### src/rtl/ps2_digit_tx_pkg.sv
// Shared constants, FSM state type and digit->scan-code lookup for the
// PS/2 digit transmitter. PS2_DIGIT_TX_BREAK_EN enables the break sequence.
package ps2_pkg;

  localparam logic [7:0] KEY_0 = 8'h45;
  localparam logic [7:0] KEY_1 = 8'h16;
  localparam logic [7:0] KEY_2 = 8'h1E;
  localparam logic [7:0] KEY_3 = 8'h26;
  localparam logic [7:0] KEY_4 = 8'h25;
  localparam logic [7:0] KEY_5 = 8'h2E;
  localparam logic [7:0] KEY_6 = 8'h36;
  localparam logic [7:0] KEY_7 = 8'h3D;
  localparam logic [7:0] KEY_8 = 8'h3E;
  localparam logic [7:0] KEY_9 = 8'h46;

`ifdef PS2_DIGIT_TX_BREAK_EN
  localparam logic [7:0] PS2_BREAK = 8'hF0;
`endif

  localparam int PS2_FRAME_BITS = 11;

  typedef enum logic [1:0] {
    IDLE   = 2'd0,
    BIT_HI = 2'd1,
    BIT_LO = 2'd2,
    GAP    = 2'd3
  } ps2_state_t;

  // Out-of-range digits map to 0x00; callers gate on digit <= 9.
  function automatic logic [7:0] digit_to_code(input logic [3:0] d);
    case (d)
      4'd0:    digit_to_code = KEY_0;
      4'd1:    digit_to_code = KEY_1;
      4'd2:    digit_to_code = KEY_2;
      4'd3:    digit_to_code = KEY_3;
      4'd4:    digit_to_code = KEY_4;
      4'd5:    digit_to_code = KEY_5;
      4'd6:    digit_to_code = KEY_6;
      4'd7:    digit_to_code = KEY_7;
      4'd8:    digit_to_code = KEY_8;
      4'd9:    digit_to_code = KEY_9;
      default: digit_to_code = 8'h00;
    endcase
  endfunction

endpackage

### src/rtl/ps2_digit_tx_if.sv
// Request/status and PS/2 line bundle of the digit transmitter.
interface ps2_digit_tx_if;
  logic [3:0] digit;
  logic       send;
  logic       ready;
  logic       err;
  logic       ps2_clk;
  logic       ps2_data;
  logic [7:0] last_code;

  modport master (
    output digit, send,
    input  ready, err, ps2_clk, ps2_data, last_code
  );

  modport slave (
    input  digit, send,
    output ready, err, ps2_clk, ps2_data, last_code
  );
endinterface

### src/rtl/ps2_digit_tx_byte_tx.sv
// Serialises one byte as an 11-bit PS/2 device frame followed by an idle gap.
// A start presented on the last gap cycle chains the next frame with no
// extra idle cycle.
module ps2_byte_tx
  import ps2_pkg::*;
#(
  parameter int HALF_CYCLES = 2500,
  parameter int GAP_CYCLES  = 5000
) (
  input  logic       clk,
  input  logic       reset,
  input  logic       start,
  input  logic [7:0] tx_byte,
  output logic       idle,
  output logic       done,
  output logic       ps2_clk,
  output logic       ps2_data
);

  localparam int HW = ($clog2(HALF_CYCLES) > 0) ? $clog2(HALF_CYCLES) : 1;
  localparam int GW = ($clog2(GAP_CYCLES) > 0) ? $clog2(GAP_CYCLES) : 1;
  localparam logic [HW-1:0] HALF_LAST = HW'(HALF_CYCLES - 1);
  localparam logic [GW-1:0] GAP_LAST  = GW'(GAP_CYCLES - 1);
  localparam logic [3:0]    BIT_LAST  = 4'(PS2_FRAME_BITS - 1);

  ps2_state_t      state, state_next;
  logic [HW-1:0]   half_cnt;
  logic [GW-1:0]   gap_cnt;
  logic [3:0]      bit_idx;
  logic [10:0]     frame;
  logic            half_exp, gap_exp, load;

  assign half_exp = (half_cnt == HALF_LAST);
  assign gap_exp  = (gap_cnt == GAP_LAST);
  assign load     = start && ((state == IDLE) || (state == GAP && gap_exp));

  // State register.
  always_ff @(posedge clk) begin
    if (reset) state <= IDLE;
    else       state <= state_next;
  end

  // Next-state logic.
  always_comb begin
    state_next = state;
    case (state)
      IDLE:   if (load) state_next = BIT_HI;
      BIT_HI: if (half_exp) state_next = BIT_LO;
      BIT_LO: if (half_exp) state_next = (bit_idx == BIT_LAST) ? GAP : BIT_HI;
      GAP:    if (gap_exp) state_next = load ? BIT_HI : IDLE;
      default: state_next = IDLE;
    endcase
  end

  // Frame shift source and half-period / gap / bit counters.
  always_ff @(posedge clk) begin
    if (reset) begin
      frame    <= '1;
      bit_idx  <= '0;
      half_cnt <= '0;
      gap_cnt  <= '0;
    end else if (load) begin
      frame    <= {1'b1, ~^tx_byte, tx_byte, 1'b0};
      bit_idx  <= '0;
      half_cnt <= '0;
      gap_cnt  <= '0;
    end else begin
      case (state)
        BIT_HI: half_cnt <= half_exp ? '0 : half_cnt + 1'b1;
        BIT_LO: begin
          half_cnt <= half_exp ? '0 : half_cnt + 1'b1;
          if (half_exp) bit_idx <= bit_idx + 1'b1;
        end
        GAP:    gap_cnt <= gap_exp ? '0 : gap_cnt + 1'b1;
        default: begin
          half_cnt <= '0;
          gap_cnt  <= '0;
        end
      endcase
    end
  end

  // Line and status outputs decoded from state; data only moves on BIT_HI entry.
  always_comb begin
    idle     = (state == IDLE);
    done     = (state == GAP) && gap_exp;
    ps2_clk  = (state != BIT_LO);
    ps2_data = 1'b1;
    if (state == BIT_HI || state == BIT_LO) ps2_data = frame[bit_idx];
  end

endmodule

### src/rtl/ps2_digit_tx.sv
// PS/2 digit keystroke transmitter: accepts a digit, looks up its scan code
// and emits make (and, with PS2_DIGIT_TX_BREAK_EN, break F0+code) frames.
module ps2_digit_tx
  import ps2_pkg::*;
#(
  parameter int HALF_CYCLES = 2500,
  parameter int GAP_CYCLES  = 5000
) (
  input  logic          clk,
  input  logic          reset,
  ps2_digit_tx_if.slave bus
);

  logic       idle, done, start, accept, more;
  logic [7:0] code_next, tx_byte, last_code;
  logic       err;

  assign code_next = digit_to_code(bus.digit);
  assign accept    = idle && bus.send && (bus.digit <= 4'd9);

`ifdef PS2_DIGIT_TX_BREAK_EN
  // byte_idx counts frames already finished for the current keystroke.
  logic [1:0] byte_idx;

  assign more    = (byte_idx != 2'd2);
  assign tx_byte = accept ? code_next : ((byte_idx == 2'd0) ? PS2_BREAK : last_code);

  // Byte sequencing: code, F0, code.
  always_ff @(posedge clk) begin
    if (reset)             byte_idx <= '0;
    else if (accept)       byte_idx <= '0;
    else if (done && more) byte_idx <= byte_idx + 1'b1;
  end
`else
  assign more    = 1'b0;
  assign tx_byte = code_next;
`endif

  assign start = accept || (done && more);

  // Acceptance bookkeeping and invalid-digit pulse.
  always_ff @(posedge clk) begin
    if (reset) begin
      last_code <= 8'h00;
      err       <= 1'b0;
    end else begin
      err <= idle && bus.send && (bus.digit > 4'd9);
      if (accept) last_code <= code_next;
    end
  end

  ps2_byte_tx #(
    .HALF_CYCLES(HALF_CYCLES),
    .GAP_CYCLES (GAP_CYCLES)
  ) u_byte_tx (
    .clk     (clk),
    .reset   (reset),
    .start   (start),
    .tx_byte (tx_byte),
    .idle    (idle),
    .done    (done),
    .ps2_clk (bus.ps2_clk),
    .ps2_data(bus.ps2_data)
  );

  assign bus.ready     = idle;
  assign bus.err       = err;
  assign bus.last_code = last_code;

endmodule

### src/flat_wrapper.sv
// flat-port wrapper written by rule: the top's interface ports become plain ports
module ps2_digit_tx_flat import ps2_pkg::*;
#(
  parameter int HALF_CYCLES = 2500,
  parameter int GAP_CYCLES  = 5000
)
  (clk, reset, bus_digit, bus_send, bus_ready, bus_err, bus_ps2_clk, bus_ps2_data, bus_last_code);
  ps2_digit_tx_if bus_i ();
  input  logic clk;
  input  logic reset;
  input wire logic [$bits(bus_i.digit)-1:0] bus_digit;
  input wire logic [$bits(bus_i.send)-1:0] bus_send;
  output wire logic [$bits(bus_i.ready)-1:0] bus_ready;
  output wire logic [$bits(bus_i.err)-1:0] bus_err;
  output wire logic [$bits(bus_i.ps2_clk)-1:0] bus_ps2_clk;
  output wire logic [$bits(bus_i.ps2_data)-1:0] bus_ps2_data;
  output wire logic [$bits(bus_i.last_code)-1:0] bus_last_code;
  assign bus_i.digit = bus_digit;
  assign bus_i.send = bus_send;
  assign bus_ready = bus_i.ready;
  assign bus_err = bus_i.err;
  assign bus_ps2_clk = bus_i.ps2_clk;
  assign bus_ps2_data = bus_i.ps2_data;
  assign bus_last_code = bus_i.last_code;
  ps2_digit_tx #(.HALF_CYCLES(HALF_CYCLES), .GAP_CYCLES(GAP_CYCLES)) u_core (.clk(clk), .reset(reset), .bus(bus_i));
endmodule
### config.mk
export PLATFORM = asap7
export DESIGN_NAME = ps2_digit_tx_flat
export DESIGN_NICKNAME = d
export VERILOG_FILES = /design/src/rtl/ps2_digit_tx_pkg.sv /design/src/rtl/ps2_digit_tx_if.sv /design/src/rtl/ps2_digit_tx_byte_tx.sv /design/src/rtl/ps2_digit_tx.sv /design/src/flat_wrapper.sv
export SDC_FILE = /design/constraint.sdc
export NUM_CORES = 1
export LEC_CHECK = 0
export BUFFER_PORTS_ARGS = -buffer_cell BUFx4_ASAP7_75t_R
export CORE_MARGIN = 0.5
export CORE_UTILIZATION = 45
export CORNER = TC
export DETAILED_ROUTE_END_ITERATION = 10
export PLACE_DENSITY = 0.63
export SYNTH_ARGS = -nofsm -noshare
export SYNTH_HDL_FRONTEND = slang
export SYNTH_SLANG_ARGS = --single-unit
### constraint.sdc
# times in ps, capacitances in fF
create_clock -name clk -period 350 [get_ports clk]
set_input_delay 52.5 -clock clk [delete_from_list [all_inputs] [get_ports clk]]
set_output_delay 52.5 -clock clk [all_outputs]
set_load 5 [all_outputs]
=== After elaboration in Yosys (flattened, before gate mapping) ===
Memory sizes are Yosys's and may differ from the RTL's.
Index checks and enable logic that the tools add are counted.

* Flip-flop bits (word level): 50
* Bits in latches: 0
* Bits in writable memories: 0
* Bits in read-only memories: 112
* Output and inout bits: 12
* Memories kept: 1

{| class="wikitable"
|+ Memory list
! name !! depth !! bits a word !! rd ports !! clocked after Yosys merged registers in !! write ports !! RTL line !! source
|-
| (name not given) || 16 || 7 || 1 || 0 || 0 || ps2_digit_tx_pkg.sv:31 || <nowiki>case (d)</nowiki>
|}

* $add $sub $neg: 3
* $mul: 0
* Div/mod/pow operators: 0
* Order comparisons: 3
* Eq/ne operators: 11
* Shifts and indexed selects: 0
* Multiplexer cells: 14
* Bitwise logic cells: 0
* Reduce and logical (&&, ||, !) cells: 13

{| class="wikitable"
|+ Operators with widths
! operator !! number
|-
| case mux 13 bit (2 select lines) || 1
|-
| case mux 12 bit (2 select lines) || 1
|-
| adder 13 x 1 -> 13 bit (second input constant) || 1
|-
| equality test 13 bit (second input constant) || 1
|-
| two-way mux 13 bit || 1
|-
| adder 12 x 1 -> 12 bit (second input constant) || 1
|-
| equality test 12 bit (second input constant) || 1
|-
| two-way mux 12 bit || 1
|-
| two-way mux 2 bit || 5
|-
| inequality test 2 bit (second input constant) || 5
|-
| case mux 2 bit (4 select lines) || 1
|-
| XNOR reduction 8 bit || 1
|-
| logical AND 1 bit || 5
|-
| less-than comparator 4 x 5 -> 1 bit (second input constant) || 1
|-
| adder 4 x 1 -> 4 bit (second input constant) || 1
|-
| binary-select mux 1 bit (select 4 bit) || 1
|-
| equality test 2 bit (second input constant) || 2
|-
| equality test 4 bit (second input constant) || 1
|-
| > comparator 4 bit (second input constant) || 1
|-
| less-or-equal comparator 4 bit (second input constant) || 1
|-
| AND reduction 4 bit || 1
|-
| OR reduction 2 bit || 2
|-
| two-way mux 1 bit || 3
|-
| equality test 2 x 1 -> 1 bit (second input constant) || 1
|-
| other kinds (3) || 4
|}

=== Logic depth before layout (Yosys ltp) ===
Gate-level depths: netlist (run 1).

* Depth after elaboration: 7
* Gate-level depth with buffers: 7
* Gate-level depth less buffers: 6

=== Hierarchy ===
A second synthesis (run 1) with hierarchy kept.

* Cells, all modules: 334
* Area total of the unflattened synthesis: 41.218 µm²

{| class="wikitable"
|+ By module, submodules not included
! module !! instances !! cells each !! area an instance (µm²) !! seq. area each (µm²)
|-
| ps2_byte_tx || 1 || 272 || 33.884 || 11.956
|-
| ps2_digit_tx || 1 || 62 || 7.334 || 2.333
|}

=== Worst setup path before layout (run 1) ===
Ideal clock, no wire load.

* Kind: reg2out
* Start point: register u_core.u_byte_tx.bit_idx[0]
* End point: output bus_ps2_data
* Data arrival time: 239.0 ps
* Path slack: 58.5 ps
* Stages on the path, launching flop included: 6
* Buffers on the path: 1
* Path through: DFFHQNx1 -> BUFx2 -> OA211x2 -> OR3x1 -> OA211x2 -> OR3x1

* Word-level cells in the longest chain between the ends: 3

{| class="wikitable"
|+ RTL lines
! item !! RTL line !! source
|-
| from (decl) || ps2_digit_tx_byte_tx.sv:29 || <nowiki>logic [3:0] bit_idx;</nowiki>
|-
| from (signal assigned) || ps2_digit_tx_byte_tx.sv:72 || <nowiki>if (half_exp) bit_idx <= bit_idx + 1'b1;</nowiki>
|-
| binary-select mux 1 bit (select 4 bit) || ps2_digit_tx_byte_tx.sv:89 || <nowiki>if (state == BIT_HI || state == BIT_LO) ps2_data = frame[bit_idx];</nowiki>
|-
| two-way mux 1 bit (not written as such) || ps2_digit_tx_byte_tx.sv:89 ||
|-
| two-way mux 1 bit || ps2_digit_tx_byte_tx.sv:89 ||
|-
| to (decl) || flat_wrapper.sv:16 || <nowiki>output wire logic [$bits(bus_i.ps2_data)-1:0] bus_ps2_data;</nowiki>
|}

Every way passes these cells. The select of a mux whose other input is x is not followed.

=== Final worst setup path (run 1) ===
* Start point: register u_core.u_byte_tx.bit_idx[1]
* End point: output bus_ps2_data

Same word-level chain as after synthesis.

==> flow_summary.ini, run 1 <==
[sta]
post-route-period-util_pct = 100.7
finalSetupViolCount = 1
finClkSkew_ps = 5.327
max_clock_freq_ghz = 2.837
tightest_slew_ps = 79.63
slew-limit-headroom_pct = 75.12
holdWs_ps = 14.94
final-hold-violation-count = 0
drv_slew = 0
period_needed_ps = 352.4
layout_setup_ws_ps = -2.430
rsz0062_at_grt = true

[grt]
grt.overflow.total = 0
grt_use_total_pct = 7.917
grt_pass1_wl_mm = 1.046
grt_max_degree = 15
first_global_vias = 2338

[die]
start_util_pct = 46.47
core_sq_um = 80.35
die-area_sq_um = 102.2
die_y_um = 10.11
io_pins = 19
die_x_um = 10.11
fp-row-count = 33

[clock_tree]
clockRootBuffer = BUFx2
clkSinkCount = 48
insertion_delay_ps = 57
cts_tree = built
cts_buffers = 5
clk_path_buf_depth = 2
cts.clk_slew.worst_paths_ps = 44
cts_hold_buf = 0
h-tree-depth = 2

[yosys]
synth_seq_area_share_pct = 37.49
postSynthAreaPerCell_sq_um = 0.1236
syn_area_sq_um = 37.34
synthArstFlopShare_pct = 0
ys.flop_type = DFFHQNx1
ys_ff_latch = 48
netlist_instances = 302
ys_warn_count = 1
synth_nets = 309
ys_types = 32

[critical_path]
crit_slowest_cell = DFFHQNx1
endpoint_kind = primary output
cp.depth = 6
cp_num_buf_inv = 2
path_max_fanout = 4
worstPathCellList = INVx1 -> OA211x2 -> OR3x1 -> OA211x2 -> OR3x1 -> BUFx6f
cpLargestDelayFamily = compound AO/OA/AOI/OAI gates
reg2regPathDepth = 5
arrival_ps = 300
worstSetupStartpointType = flip-flop
crit_type = flip-flop to primary output
rrSetupSlack_ps = 48
slowest_delay_ps = 69
required_ps = 298

[power]
pwr-share-comb_pct = 38.0
irDropWorstVdd_mv = 3.363
p_sw_uw = 174.6
swShare_pct = 37.52
seqPwrFrac_pct = 44.1
p_leak_uw = 0.03697
clockPowerShare_pct = 17.9
cellPowerDensity_nw_per_um2 = 11270
power.internal_uw = 290.8

[layout]
area_growth_pct = 10.62
drive_gt1_share_pct = 29.69
fin_area_sq_um = 41.31
layout.nets = 326
final_common_cell = DFFHQNx1
fillers = 437
final_cell_count_no_fill = 386
diodes = 0
layout_common_cells = 47 x DFFHQNx1, 39 x INVx1, 19 x NAND2x1, 19 x AND3x1, 19 x OR3x1

[route]
drtAntennaViolNets = 0
wl_per_cell_um = 1.604
drtIter0Drc = 70
drc = 0
drtPass1Iterations = 3
vias_per_cell = 6.601
drt_wl_total_um = 619
via_count = 2548

[place]
dpl.hpwl_um = 460.8
place_area_sq_um = 40.27
numPortBuffers = 17
placedCellCount = 375
routabilityCongestion = 0.5590

[min_path]
hold_path_depth = 2
hp-class = input port to flip-flop

[job]
max_cap_violations = 0

[status]
violations = negative setup slack
status = finished with violations
[cells in the mapped netlist, types with 6 or more instances]
cell,n,area (sq um)
INVx1,39,1.706
AOI21x1,6,0.6998
OA211x2,13,1.516
AND3x1,19,1.662
XOR2x2,6,0.9623
OA21x2,17,1.735
OAI21x1,11,1.283
DFFHQNx1,48,14.00
OR4x1,8,0.8165
NAND2x1,19,1.662
OR5x1,9,1.050
AO21x1,17,1.487
AND2x2,8,0.6998
BUFx2,14,1.021
NOR2x1,15,1.312
OR2x2,10,0.8748
AND4x1,6,0.6124
OR3x1,19,1.662
[timing repair]
action / CTS / global route
setup endpoints to repair: 1 / 1
gates resized for setup: 3 / 0
pin swaps: 5 / 0
setup buffers: 3 / 0
gates cloned: 0 / 0
[area by class of cell]
| cell class | instances | area [sq um] | share of cell area, % |
|---|---|---|---|
| clock inverters | 1 | 0.07290 | 0.1765 |
| flip-flops and latches | 48 | 14.01 | 33.92 |
| clock buffers | 7 | 0.6415 | 1.553 |
| multi-input cells | 198 | 20.34 | 49.24 |
| inverters | 39 | 1.706 | 4.130 |
| repair buffers | 26 | 2.566 | 6.213 |
| well taps | 66 | 1.925 | 4.659 |
| tie cells | 1 | 0.04374 | 0.1059 |
[sequential cells by signal, indices dropped and copies added, names as in the netlist]
signal and cells:
u_core.u_byte_tx.half_cnt 12, u_core.u_byte_tx.gap_cnt 13, u_core.u_byte_tx.bit_idx 4, u_core.bus.err 1
u_core.u_byte_tx.frame 9, u_core.u_byte_tx.state 2, u_core.bus.last_code 7
[cell families after synthesis]
| family | synth area share [%] |
|---|---|
| AO/OA/AOI/OAI | 20.11 |
| flip-flops | 37.49 |
| XOR/XNOR | 4.334 |
| buffers and inverters | 7.927 |
| other | 0.1171 |
| AND/OR/NAND/NOR | 30.03 |
[per-stage QoR]
step	worst slack (ps)	TNS, ps	utilization, %	total power (uW)
floorplan	58.46	0	-	362.2
finish	-2.430	-2.430	51.41	465.5
detailed placement	47.08	0	50.12	391.2
global placement	49.90	0	50.12	390.6
CTS	-3.000	-3.000	51.41	468.6
global route	-11.47	-11.47	51.41	481.6
[path summary, 6_finish.rpt]
path                                             from                                         to
min reg2reg    u_core.u_byte_tx.frame[1]$_SDFFE_PP1P_     u_core.u_byte_tx.frame[1]$_SDFFE_PP1P_
max reg2reg    u_core.u_byte_tx.state[1]$_SDFFE_PP0P_  u_core.u_byte_tx.gap_cnt[11]$_SDFFE_PP0N_
max          u_core.u_byte_tx.bit_idx[1]$_SDFFE_PP0P_                               bus_ps2_data
min                                             reset       u_core.bus.last_code[4]$_SDFFE_PP0P_
[routing by layer]
metal | wire (um) | track usage, %
M4 | 24 | 1.868
M3 | 288 | 14.13
M2 | 294 | 20.93
M5 | 11 | 1.814
M6 | 0 | 0
M7 | 0 | 0
[power groups by stage]
stage | Clock, uW | Combinational [uW] | Sequential [uW]
after detailed placement | 0 | 178 | 213
final | 83.3 | 177 | 205
after floorplan | 0 | 158 | 204
after global routing | 88.3 | 187 | 207
after CTS | 84.4 | 179 | 205
after global placement | 0 | 178 | 212
Note: power is estimated with default switching activity, not from simulation.
==> inputs of run 2 (changes only) <==
--- a/config.mk
+++ b/config.mk
@@ -5,11 +5,12 @@
 export SDC_FILE = /design/constraint.sdc
 export NUM_CORES = 1
 export LEC_CHECK = 0
-export BUFFER_PORTS_ARGS = -buffer_cell BUFx4_ASAP7_75t_R
+export BUFFER_PORTS_ARGS = -buffer_cell BUFx2_ASAP7_75t_R
 export CORE_MARGIN = 0.5
 export CORE_UTILIZATION = 45
 export CORNER = TC
 export DETAILED_ROUTE_END_ITERATION = 10
+export GPL_TIMING_DRIVEN = 0
 export PLACE_DENSITY = 0.63
 export SYNTH_ARGS = -nofsm -noshare
 export SYNTH_HDL_FRONTEND = slang
==> run 2 against run 1 <==
Net effect: the run still ends with negative setup slack unresolved; clock power fell by 8.4%; clock skew increased by 0.74 ps; cell count grew 1.6%; count of clock-buffer cells in the layout is 1 higher; maximum frequency down 1.9%; routed wire length is 0.97% higher; sequential power fell by 4%; setup slack got worse by 6.9 ps; combinational power grew 6%; critical path type unchanged.
==> flow_summary.ini, run 2 (same netlist as run 1, synthesis figures left out) <==
[die]
die_y_um = 10.11
io_pins = 19
start_util_pct = 46.47
core_sq_um = 80.35
die-area_sq_um = 102.2
die_x_um = 10.11
fp-row-count = 33

[layout]
drive_gt1_share_pct = 30.67
utilization_pct = 51.26
layout.nets = 332
layout_common_cells = 48 x DFFHQNx1, 39 x INVx1, 32 x BUFx2
largest_reg_flops = 13
reg.largest.list = u_core.u_byte_tx.gap_cnt x13, u_core.u_byte_tx.half_cnt x12, u_core.u_byte_tx.frame x9
diodes = 0
final_common_cell = DFFHQNx1
largest_register = u_core.u_byte_tx.gap_cnt
final_cell_count_no_fill = 392
area_growth_pct = 10.31

[route]
dr_wl_m4_um = 38
via_count = 2621
drtIter0Drc = 83
vias_per_cell = 6.686
drt_wl_total_um = 625
drc = 0
wl_per_cell_um = 1.594
m2_length_um = 288
m3_wirelength_um = 286
drtPass1Iterations = 4
highest-signal-layer = M5
drtAntennaViolNets = 0

[critical_path]
r2r_start = u_core.u_byte_tx.state[0]$_SDFFE_PP0P_
rrSetupSlack_ps = 49
path_max_fanout = 3
arrival_ps = 307
endpoint_kind = primary output
crit_type = flip-flop to primary output
worstPathCellList = BUFx3 -> NAND2x1 -> OA211x2 -> OR3x1 -> OA211x2 -> OR3x1 -> BUFx3
required_ps = 298
crit_slowest_cell = DFFHQNx1
worstSetupStartpointType = flip-flop
slowest_delay_ps = 63
reg2regPathDepth = 6
r2r-end = u_core.u_byte_tx.bit_idx[2]$_SDFFE_PP0P_
critPathLaunch = u_core.u_byte_tx.bit_idx[0]$_SDFFE_PP0P_
crit_end = bus_ps2_data

[grt]
grt_max_degree = 14
grt_pass1_wl_mm = 1.055
first_global_vias = 2359
grt_use_total_pct = 8.082
grt.overflow.total = 0

[sta]
layout_setup_ws_ps = -9.293
post-route-period-util_pct = 102.7
finalSetupViolCount = 1
period_needed_ps = 359.3
drv_slew = 0
finClkSkew_ps = 6.064
final-hold-violation-count = 0
slew-limit-headroom_pct = 77.56
rsz0062_at_grt = true
finalSetupTns_ps = -9.293
tightest_slew_ps = 71.80
max_clock_freq_ghz = 2.783

[power]
irDropWorstVdd_mv = 3.186
p_leak_uw = 0.03624
finalPower_uw = 460.7
cellPowerDensity_nw_per_um2 = 11180

[place]
placedCellCount = 381
pre_cts_ws_ps = 39.92
routabilityCongestion = 0.5516
dpl.hpwl_um = 464.1
numPortBuffers = 13

[clock_tree]
cts_buffers = 5
clockRootBuffer = BUFx2
clk_path_buf_depth = 2
cts_hold_buf = 0
insertion_delay_ps = 57
clkSinkCount = 48
cts_tree = built
h-tree-depth = 2
cts.clk_slew.worst_paths_ps = 41

[status]
status = finished with violations
violations = negative setup slack

[job]
max_cap_violations = 0

[min_path]
hp-class = input port to flip-flop
## run 2: final cells by class
cell class                      count  area [sq um]
Buffer                             16         1.327
Timing Repair Buffer               16         1.225
Tie cell                            1       0.04374
Multi-Input combinational cell    198         20.34
Tap cell                           66         1.925
Inverter                           39         1.706
Clock buffer                        8        0.6269
Sequential cell                    48         14.00
Fill cell                         454         39.16
## run 2: timing repair
action,CTS,global route
setup buffers,3,0
gates resized for setup,3,0
endpoints found under the setup margin,1,1
pin swaps,1,0
## run 2: how the worst min path moves through the flow
stage,from,endpoint,depth (start not counted)
detailed placement,u_core.u_byte_tx.frame[3]$_SDFFE_PP1P_,u_core.u_byte_tx.frame[3]$_SDFFE_PP1P_,1
global placement,u_core.u_byte_tx.frame[3]$_SDFFE_PP1P_,u_core.u_byte_tx.frame[3]$_SDFFE_PP1P_,1
finish,bus_digit[3],u_core.bus.err$_SDFF_PP0_,2
global route,bus_digit[3],u_core.bus.err$_SDFF_PP0_,2
CTS,bus_digit[3],u_core.bus.err$_SDFF_PP0_,2
floorplan,u_core.u_byte_tx.frame[3]$_SDFFE_PP1P_,u_core.u_byte_tx.frame[3]$_SDFFE_PP1P_,1
## run 2: worst max-delay path: cells and delay by family, from the launching register on
| kind | cells | cell delay, ps |
|---|---|---|
| AO/OA/AOI/OAI | 2 | 72 |
| buffers and inverters | 2 | 48 |
| flip-flops | 1 | 63 |
| AND/OR/NAND/NOR | 3 | 67 |
## run 2: report_power, final
group          leakage [uW]  switching, uW  internal [uW]
clock network      0.000614           50.9           25.3
registers            0.0106           9.75            188
logic                0.0251            115           72.2
total                0.0362            176            285
## run 2: stage by stage
step / cell area, sq um / hold WS [ps]
after floorplan: 37.34 / 48.63
after global placement: 40.21 / 51.43
after detailed placement: 40.21 / 51.11
after CTS: 41.19 / 15.94
after global routing: 41.19 / 14.39
final: 41.19 / 16.71
## run 2: metal layers
metal	global-route usage, %	vias up
M7	0	-
M6	0	0
M5	1.940	0
M4	1.827	20
M3	14.48	104
M2	21.36	1413
M1	-	1084
==> inputs of run 3 (changes only) <==
==> constraint.sdc (replaced) <==
# times in ps, capacitances in fF
create_clock -name clk -period 430 [get_ports clk]
set_input_delay 64.5 -clock clk [delete_from_list [all_inputs] [get_ports clk]]
set_output_delay 64.5 -clock clk [all_outputs]
set_load 5 [all_outputs]
==> run 3 against run 2 <==
Net effect: the run now ends clean; count of clock-buffer cells in the layout did not move; sequential cell count did not move; sequential power fell by 18%; hold slack improved by 12 ps; global-route usage fell by 0.072 points; register-to-register slack improved by 81 ps; cell count fell by 0.77%; routed wire length fell by 0.48%; core utilization fell by 0.44 points; final area fell by 0.85%; first-iteration DRC count fell by 12%; clock skew rose by 0.48 ps; critical endpoint unchanged; largest cell class unchanged.
==> flow_summary.ini, run 3 (same netlist as run 1, synthesis figures left out) <==
[sta]
period_needed_ps = 390.5
max_clock_freq_ghz = 2.561
tightest_slew_ps = 70.65
finalSetupTns_ps = 0
finClkSkew_ps = 6.541
finalSetupViolCount = 0
post-route-period-util_pct = 90.81
slew-limit-headroom_pct = 77.92
final-hold-violation-count = 0
rsz0062_at_grt = false
drv_slew = 0

[route]
drtPass1Iterations = 2
drtIter0Drc = 73
drtAntennaViolNets = 0
m2_length_um = 292
m3_wirelength_um = 280
drt_wl_total_um = 622
via_count = 2646
drc = 0
wl_per_cell_um = 1.599
dr_wl_m4_um = 37
vias_per_cell = 6.802

[layout]
final_common_cell = DFFHQNx1
diodes = 0
fillers = 453
layout.nets = 329
reg.largest.list = u_core.u_byte_tx.gap_cnt x13, u_core.u_byte_tx.half_cnt x12, u_core.u_byte_tx.frame x9
multiInputGateArea_sq_um = 20.34
largest_register = u_core.u_byte_tx.gap_cnt
drive_gt1_share_pct = 30.03
largest_reg_flops = 13
register_area_sq_um = 14.00
layout_common_cells = 48 x DFFHQNx1, 39 x INVx1, 34 x BUFx2
area_growth_pct = 9.373
fin_area_sq_um = 40.84

[status]
status = complete, no violations

[power]
cellPowerDensity_nw_per_um2 = 9185
power.internal_uw = 231.8
p_sw_uw = 143.2
pwr-share-comb_pct = 40.6
seqPwrFrac_pct = 42.8
clockPowerShare_pct = 16.6
irDropWorstVdd_mv = 2.578
p_leak_uw = 0.03527
swShare_pct = 38.19

[clock_tree]
cts_tree = built
cts-resized-gates = 0
insertion_delay_ps = 58
clockRootBuffer = BUFx2
clk_path_buf_depth = 2
cts_hold_buf = 0
post-cts-setup-buffers = 0
cts.clk_slew.worst_paths_ps = 42
cts_buffers = 5
h-tree-depth = 2
clkSinkCount = 48

[critical_path]
path_max_fanout = 10
worstSetupStartpointType = flip-flop
arrival_ps = 326
crit_type = flip-flop to primary output
r2r_start = u_core.u_byte_tx.state[0]$_SDFFE_PP0P_
required_ps = 366
endpoint_kind = primary output
critPathLaunch = u_core.u_byte_tx.bit_idx[0]$_SDFFE_PP0P_

[grt]
grt.overflow.total = 0
grt_use_total_pct = 8.010
grt_max_degree = 14
grt_pass1_wl_mm = 1.044
first_global_vias = 2327

[place]
numPortBuffers = 13
dpl.hpwl_um = 464.1
place_area_sq_um = 40.21
routabilityCongestion = 0.5516

[min_path]
hp-class = input port to flip-flop
min_from = bus_digit[3]

[die]
die-area_sq_um = 102.2
core_sq_um = 80.35
fp-row-count = 33
die_y_um = 10.11
start_util_pct = 46.47
io_pins = 19
die_x_um = 10.11

[job]
max_cap_violations = 0
run 3: critical path, stage by stage (launching register included):
cell,delay [ps]
DFFHQNx1,71
BUFx2,40
OA211x2,36
OR3x1,29
OA211x2,35
OR3x1,29
BUFx2,27
run 3: worst paths after layout:
check,to,slack (ps),cells past startpoint
setup / recovery,bus_ps2_data,40,6
hold / removal,u_core.bus.err$_SDFF_PP0_,29,2
setup reg to reg,u_core.u_byte_tx.bit_idx[2]$_SDFFE_PP0P_,130,6
hold reg to reg,u_core.u_byte_tx.frame[1]$_SDFFE_PP1P_,51,1
run 3: area by class of cell:
cell class / instances / area share (%)
timing repair buffer: 13 / 2.321
tap: 66 / 4.713
inverter: 39 / 4.177
clock buffer: 8 / 1.535
multi-input combinational: 198 / 49.80
sequential: 48 / 34.27
buffer: 16 / 3.070
tie: 1 / 0.1071
run 3: per-layer routing:
metal,share of wire [%],global-route usage [%],vias to the layer above
M7,0,0,-
M6,0,0,0
M5,1.8,1.940,0
M4,5.9,1.827,20
M3,45,14.23,119
M2,47,21.29,1429
M1,-,-,1078
run 3: power by group through the flow:
stage	Combinational [uW]	Sequential (uW)	Clock (uW)
global placement	152	167	0
global route	159	162	65.7
CTS	153	161	63.2
finish	152	161	62.3
floorplan	129	166	0
detailed placement	153	167	0
run 3: per-stage QoR:
stage	cells	setup WS, ps	hold slack [ps]	util, %	power [uW]
after detailed placement	381	107.9	51.11	50.05	319.6
after floorplan	302	126.5	48.63	-	294.8
after CTS	389	38.86	27.94	50.83	376.7
after global placement	381	108.7	51.43	50.05	319.2
after global routing	389	29.20	26.39	50.83	386.8
final	389	39.51	28.88	50.83	375.1
